<file path="src/rtl/imem_loader_pkg.sv">
// Shared definitions for the instruction-RAM loader and its target RAM:
// geometry defaults, frame layout constants and the loader state encoding.
package imem_loader_pkg;

   localparam int IMEM_DEPTH = 64;
   localparam int IMEM_AW    = $clog2(IMEM_DEPTH);

   // Frame layout: two little-endian count bytes, 4*N payload bytes, one XOR checksum byte.
   localparam int HDR_BYTES  = 2;
   localparam int WORD_BYTES = 4;

   typedef enum logic [2:0] {
      S_IDLE,
      S_HDR0,
      S_HDR1,
      S_PAY,
      S_WR,
      S_CSUM,
      S_DONE
   } state_t;

   function automatic logic accepts_byte(state_t s);
      return (s == S_HDR0) || (s == S_HDR1) || (s == S_PAY) || (s == S_CSUM);
   endfunction

endpackage

</file>
<file path="src/rtl/imem_loader_if.sv">
// Byte-stream handshake into the loader (UART/JTAG bridge side).
interface imem_loader_if;
   logic       in_valid;
   logic [7:0] in_data;
   logic       in_ready;

   modport master (output in_valid, output in_data, input in_ready);
   modport slave  (input in_valid, input in_data, output in_ready);
endinterface

</file>
<file path="src/rtl/imem_loader_ram.sv">
// Writable instruction RAM: synchronous word write port, asynchronous
// ROM-compatible read port (byte address, addr[AW+1:2] selects the word).
module imem_ram
   import imem_loader_pkg::*;
#(
   parameter int DEPTH = IMEM_DEPTH,
   parameter int AW    = IMEM_AW
) (
   input  logic          clk,
   input  logic          wr_en,
   input  logic [AW-1:0] wr_addr,
   input  logic [31:0]   wr_data,
   input  logic [9:0]    addr,
   output logic [63:0]   data
);

   logic [31:0] mem [DEPTH];
   logic        unused_addr_bits;

   // NOTE: storage is deliberately not reset; contents are defined only by loads.
   always_ff @(posedge clk) begin
      if (wr_en) mem[wr_addr] <= wr_data;
   end

   assign data             = {32'h0, mem[addr[AW+1:2]]};
   assign unused_addr_bits = ^{addr[9:AW+2], addr[1:0]};

endmodule

</file>
<file path="src/rtl/imem_loader.sv">
// Packs a framed little-endian byte stream into 32-bit words, writes them to the
// instruction RAM from word 0 upward and holds the core until the load finishes.
module imem_loader
   import imem_loader_pkg::*;
#(
   parameter int DEPTH = IMEM_DEPTH,
   parameter int AW    = IMEM_AW
) (
   input  logic          clk,
   input  logic          rst,
   input  logic          start,
   imem_loader_if.slave  bus,
   output logic          wr_en,
   output logic [AW-1:0] wr_addr,
   output logic [31:0]   wr_data,
   output logic          cpu_hold,
   output logic          done,
   output logic          err,
   output logic [AW:0]   words_loaded,
   input  logic [9:0]    rd_addr,
   output logic [63:0]   rd_data
);

   state_t      state;
   logic [1:0]  byte_cnt;
   logic [31:0] pack;
   logic [7:0]  csum;
   logic [15:0] count;
   logic [15:0] n_hdr;
   logic        take;
   logic        last_word;

   // NOTE: in_ready is a pure decode of the state register, so it changes only on clock edges.
   assign bus.in_ready = accepts_byte(state);
   assign take         = bus.in_valid & bus.in_ready;
   assign n_hdr        = {bus.in_data, count[7:0]};
   assign last_word    = (16'(words_loaded) == count - 16'd1);

   always_ff @(posedge clk) begin
      if (rst) begin
         state        <= S_IDLE;
         byte_cnt     <= '0;
         pack         <= '0;
         csum         <= '0;
         count        <= '0;
         wr_en        <= 1'b0;
         wr_addr      <= '0;
         wr_data      <= '0;
         cpu_hold     <= 1'b0;
         done         <= 1'b0;
         err          <= 1'b0;
         words_loaded <= '0;
      end else begin
         wr_en <= 1'b0;
         case (state)
            S_IDLE, S_DONE: begin
               if (start) begin
                  state        <= S_HDR0;
                  cpu_hold     <= 1'b1;
                  done         <= 1'b0;
                  err          <= 1'b0;
                  words_loaded <= '0;
                  byte_cnt     <= '0;
                  csum         <= '0;
                  count        <= '0;
               end
            end
            S_HDR0: begin
               if (take) begin
                  count[7:0] <= bus.in_data;
                  state      <= S_HDR1;
               end
            end
            S_HDR1: begin
               if (take) begin
                  count[15:8] <= bus.in_data;
                  if (n_hdr == '0 || n_hdr > 16'(DEPTH)) begin
                     state    <= S_DONE;
                     err      <= 1'b1;
                     done     <= 1'b1;
                     cpu_hold <= 1'b0;
                  end else begin
                     state <= S_PAY;
                  end
               end
            end
            S_PAY: begin
               if (take) begin
                  pack[{byte_cnt, 3'b000} +: 8] <= bus.in_data;
                  csum     <= csum ^ bus.in_data;
                  byte_cnt <= byte_cnt + 2'd1;
                  // The last byte bypasses the pack register so the write issues next cycle.
                  if (byte_cnt == 2'(WORD_BYTES - 1)) begin
                     state   <= S_WR;
                     wr_en   <= 1'b1;
                     wr_addr <= words_loaded[AW-1:0];
                     wr_data <= {bus.in_data, pack[23:0]};
                  end
               end
            end
            S_WR: begin
               words_loaded <= words_loaded + 1'b1;
               state        <= last_word ? S_CSUM : S_PAY;
            end
            S_CSUM: begin
               if (take) begin
                  err      <= (csum != bus.in_data);
                  done     <= 1'b1;
                  cpu_hold <= 1'b0;
                  state    <= S_DONE;
               end
            end
            default: state <= S_IDLE;
         endcase
      end
   end

   imem_ram #(.DEPTH(DEPTH), .AW(AW)) u_ram (
      .clk     (clk),
      .wr_en   (wr_en),
      .wr_addr (wr_addr),
      .wr_data (wr_data),
      .addr    (rd_addr),
      .data    (rd_data)
   );

endmodule

</file>
<file path="src/flat_wrapper.sv">
// flat-port wrapper written by rule: the top's interface ports become plain ports
module imem_loader_flat import imem_loader_pkg::*;
#(
   parameter int DEPTH = IMEM_DEPTH,
   parameter int AW    = IMEM_AW
)
  (clk, rst, start, wr_en, wr_addr, wr_data, cpu_hold, done, err, words_loaded, rd_addr, rd_data, bus_in_valid, bus_in_data, bus_in_ready);
  imem_loader_if bus_i ();
  input  logic clk;
  input  logic rst;
  input  logic start;
  output logic wr_en;
  output logic [AW-1:0] wr_addr;
  output logic [31:0] wr_data;
  output logic cpu_hold;
  output logic done;
  output logic err;
  output logic [AW:0] words_loaded;
  input  logic [9:0] rd_addr;
  output logic [63:0] rd_data;
  input wire logic [$bits(bus_i.in_valid)-1:0] bus_in_valid;
  input wire logic [$bits(bus_i.in_data)-1:0] bus_in_data;
  output wire logic [$bits(bus_i.in_ready)-1:0] bus_in_ready;
  assign bus_i.in_valid = bus_in_valid;
  assign bus_i.in_data = bus_in_data;
  assign bus_in_ready = bus_i.in_ready;
  imem_loader #(.DEPTH(DEPTH), .AW(AW)) u_core (.clk(clk), .rst(rst), .start(start), .bus(bus_i), .wr_en(wr_en), .wr_addr(wr_addr), .wr_data(wr_data), .cpu_hold(cpu_hold), .done(done), .err(err), .words_loaded(words_loaded), .rd_addr(rd_addr), .rd_data(rd_data));
endmodule
</file>
<file path="config.mk">
export PLATFORM = ihp-sg13g2
export DESIGN_NAME = imem_loader_flat
export DESIGN_NICKNAME = d
export VERILOG_FILES = /design/src/rtl/imem_loader_pkg.sv /design/src/rtl/imem_loader_if.sv /design/src/rtl/imem_loader_ram.sv /design/src/rtl/imem_loader.sv /design/src/flat_wrapper.sv
export SDC_FILE = /design/constraint.sdc
export NUM_CORES = 2
export LEC_CHECK = 0
export BUFFER_PORTS_ARGS = -buffer_cell sg13g2_buf_2
export CELL_PAD_IN_SITES_DETAIL_PLACEMENT = 1
export CELL_PAD_IN_SITES_GLOBAL_PLACEMENT = 1
export CORE_UTILIZATION = 54
export DETAILED_ROUTE_END_ITERATION = 7
export PLACE_DENSITY_LB_ADDON = 0.1
export SETUP_SLACK_MARGIN = 0.1
export SLEW_MARGIN = 20
export SYNTH_ARGS = -nofsm -noshare
export SYNTH_HDL_FRONTEND = slang
export SYNTH_SLANG_ARGS = --single-unit
</file>
<file path="constraint.sdc">
create_clock -name clk -period 1.7 [get_ports clk]
set_input_delay 0.085 -clock clk [delete_from_list [all_inputs] [get_ports clk]]
set_output_delay 0.085 -clock clk [all_outputs]
set_load 0.02 [all_outputs]
</file>
==> metrics.md <==
| Metric | Value |
|---|---|
| H-tree Lvls | `6` |
| Status | `complete, but fails checks` |
| Yosys top cell by area | `dfrbpq_1` |
| Post-route ant nets | `0` |
| Latest clock arrival within the worst-skew pair | `0.47 ns` |
| Core area | `approximately 340000 sq um` |
| Placed instance count | `between 9000 and 10000` |
| Starting density of the core | `between 50 and 60%` |
| Clock root buffer | `buf_16` |
| DR vias | `63910` |
| Die ar. | `378100 sq um` |
| Post-route insts no fill | `between 10000 and 15000` |
| Synth cell types | `39` |
| Post-synth top cells | `dfrbpq_1, mux2_1, mux4_1` |
| Nets | `around 10000` |
| Synth Register Bits | `2150` |
| Cell Chain, Critical Path | `buf_4 > buf_16 > buf_16 > buf_8 > buf_2 > mux4_1 > o21ai_1 > or4_1 > o21ai_1 > buf_4 > buf_8` |
| Total power | `123600 uW` |
| Warnings, synthesis | `1` |
| Cell Area, Synth | `around 180000 sq um` |
| Setup Crit Path Kind | `in2out` |
| Global-route wire length before repair | `638.2 mm` |
| Power per cell area | `approximately 540 nW/um^2` |
| Gr usage total | `15.09%` |
| Post-synthesis cell count | `between 6000 and 7000` |
| Period utilization | `134.3%` |
| Hold slack | `0.1999 ns` |
| Top-area cell type share of the netlist area | `58.00%` |
| CP required | `roughly 1.6 ns` |
| Top layer in use | `Metal5` |
| Critical Path AT | `2.20 ns` |
| Clock skew | `0.01828 ns` |
| Drt first-iter violations | `3786` |
| Average size of a mapped cell | `27.04 sq um` |
| Ports | `between 100 and 150` |
| Failing checks | `max-fanout violations, negative setup slack` |
| Tmin final | `2.284 ns` |
| Vias in the first global route | `68850` |
| Crit-path slowest cell | `o21ai_1` |
| Die W | `614.9 um` |
| Sequential-to-total area share from yosys stat | `58.00%` |
| Tightest Pin Transition | `0.6643 ns` |
| Fin. max-slew vios | `0` |
| Synth top area cells | `dfrbpq_1, mux2_1, mux4_1` |
| RePlAce Congestion | `between 0.4 and 0.5` |
| Max transition margin | `about three quarters` |
| Max Cap Viol | `0` |
| Reg clk slew, reported paths | `roughly 0.02 ns` |
| Number of detailed-route iterations in the first pass | `5` |
| Crit-path max FO | `8` |
| HPWL Detailed | `around 340 mm` |
| Row count | `about 150` |
| Largest net degree at the start of global routing | `17` |
| Clock Path Buffers | `4` |
| LEAKAGE | `7.618 uW` |
| Max-fanout violation count | `3` |
| Main flop type after synthesis | `dfrbpq_1` |
| Share of layout cells above drive strength 1 | `15.43%` |
| Most frequent cell after synthesis | `dfrbpq_1` |
| Wirelength per Cell | `45.40 um` |
| CTS tree | `built` |
| Final setup viols | `25` |
| Total grt overflow | `0` |
| CP Launch Type | `input port` |
| Drc violations | `0` |
| Setup TNS | `-4.237 ns` |
| DRT Metal2 WL | `approximately 240 mm` |
| Footprint of the multi-input gates | `a little under 70000 sq um` |
| CTS Buf Count | `350` |
| Final hold viol count | `0` |
| Hold/Removal Path Class | `in2reg` |
| Setup crit end kind | `output port` |
| Peak supply drop | `0.01793 V` |
| Largest stage delay, worst path | `0.55 ns` |
| PnR worst setup slack | `-0.5835 ns` |
| Tap Cells | `0` |
| Unrepaired setup endpoints after global routing | `yes` |
| Port buffer count | `slightly below 100` |
| DR WL Metal4 | `12.58 mm` |
| Fill cell count | `17160` |
| Vias per std cell | `between 6 and 7` |
| Initial antenna violation count | `8` |
| Reg area | `between 100000 and 150000 sq um` |
| Area growth syn-to-layout | `25.50%` |
| Pre-CTS setup slack | `-0.6920 ns` |
| CTS sink count | `approximately 2200` |
| DRT Wirelength | `roughly 460 mm` |
| Metal3 wire len | `202.8 mm` |
| Fmax | `0.4379 GHz` |
| Die height | `614.9 um` |
[power breakdown]
| part | internal [uW] | switching (uW) |
|---|---|---|
| Combinational | 2420 | 2680 |
| Sequential | 68700 | 82.5 |
| Clock | 33300 | 16400 |
[worst paths after layout]
path,from,end,slack [ns],cells past startpoint
hold / removal,rst,u_core.count[2]$_SDFFE_PP0P_,0.20,3
setup reg to reg,u_core.wr_en$_SDFF_PP0_,u_core.u_ram.mem[20][12]$_DFFE_PP_,0.13,7
hold reg to reg,u_core.pack[4]$_SDFFE_PP0P_,u_core.pack[4]$_SDFFE_PP0P_,0.30,2
setup / recovery,rd_addr[4],rd_data[24],-0.58,11
[flip-flops by register name, summed over array words and instances, names as in the netlist]
register	flops
u_core.pack	24
u_core.wr_addr	6
u_core.byte_cnt	2
u_core.words_loaded	7
u_core.done	1
u_core.wr_data	32
u_core.wr_en	1
u_core.err	1
u_core.csum	8
u_core.count	16
u_core.u_ram.mem	2048
u_core.state	3
u_core.cpu_hold	1
[layout by cell type, fill, tap and decap left out, types with 11 or more instances in the layout]
master            n
tiehi          2150
mux2_1         2074
dfrbpq_1       2051
buf_1           650
mux4_1          516
buf_16          428
buf_2           372
buf_8           345
buf_4           201
nand2_1         188
a22oi_1         182
o21ai_1         112
nand2b_1        101
nor2_1          100
dfrbpq_2         99
a21oi_1          94
nand3_1          49
nand2_2          48
nor2b_1          39
tielo            32
nor2_2           30
inv_1            24
nor3_1           23
nand4_1          20
a221oi_1         20
and2_1           19
or2_1            11
dlygate4sd3_1    11
[logic make-up after synthesis]
group                  count (synthesis)  synth area share (%)
AO/OA/AOI/OAI                        418                 2.341
XOR/XNOR                               7               0.05596
buffers and inverters                876                 4.949
flip-flops                          2150                 58.00
multiplexers                        2590                 31.55
other                                  2              0.007994
AND/OR/NAND/NOR                      673                 3.090
[layout make-up]
| cell class | count | area share (%) |
|---|---|---|
| tie | 2182 | 6.949 |
| multi-input combinational | 3688 | 29.67 |
| inverter | 26 | 0.06369 |
| antenna | 6 | 0.01433 |
| timing repair buffer | 1618 | 9.257 |
| clock inverter | 1 | 0.003185 |
| sequential | 2150 | 46.30 |
| clock buffer | 389 | 7.743 |
[what timing repair did]
| action | 4_1_cts | 5_1_grt |
|---|---|---|
| setup buffers | 49 | 36 |
| endpoints found under the setup margin | 858 | 705 |
| gates resized for setup | 163 | 117 |
| pin swaps | 89 | 55 |
| hold buffers | 11 | 0 |
| hold endpoints to repair | 61 | 0 |
[through the flow]
| step | utilization [%] | area (sq um) |
|---|---|---|
| floorplan | - | 197400 |
| global route | 68.00 | 227900 |
| CTS | 67.81 | 227200 |
| detailed placement | 62.11 | 208100 |
| finish | 68.01 | 227900 |
| global placement | 62.10 | 208100 |
[critical path: cells and delay by family]
kind | cells | cell delay (ns)
buffers and inverters | 7 | 0.93
AO/OA/AOI/OAI | 2 | 0.63
AND/OR/NAND/NOR | 1 | 0.28
multiplexers | 1 | 0.22
[routing by layer]
layer   track usage (%)  up-vias
Metal5                0        -
Metal4           0.4881        6
Metal3            24.37     1226
Metal2            36.58    31430
Metal1                -    31250
No activity file was read; power rests on OpenSTA's default activity.
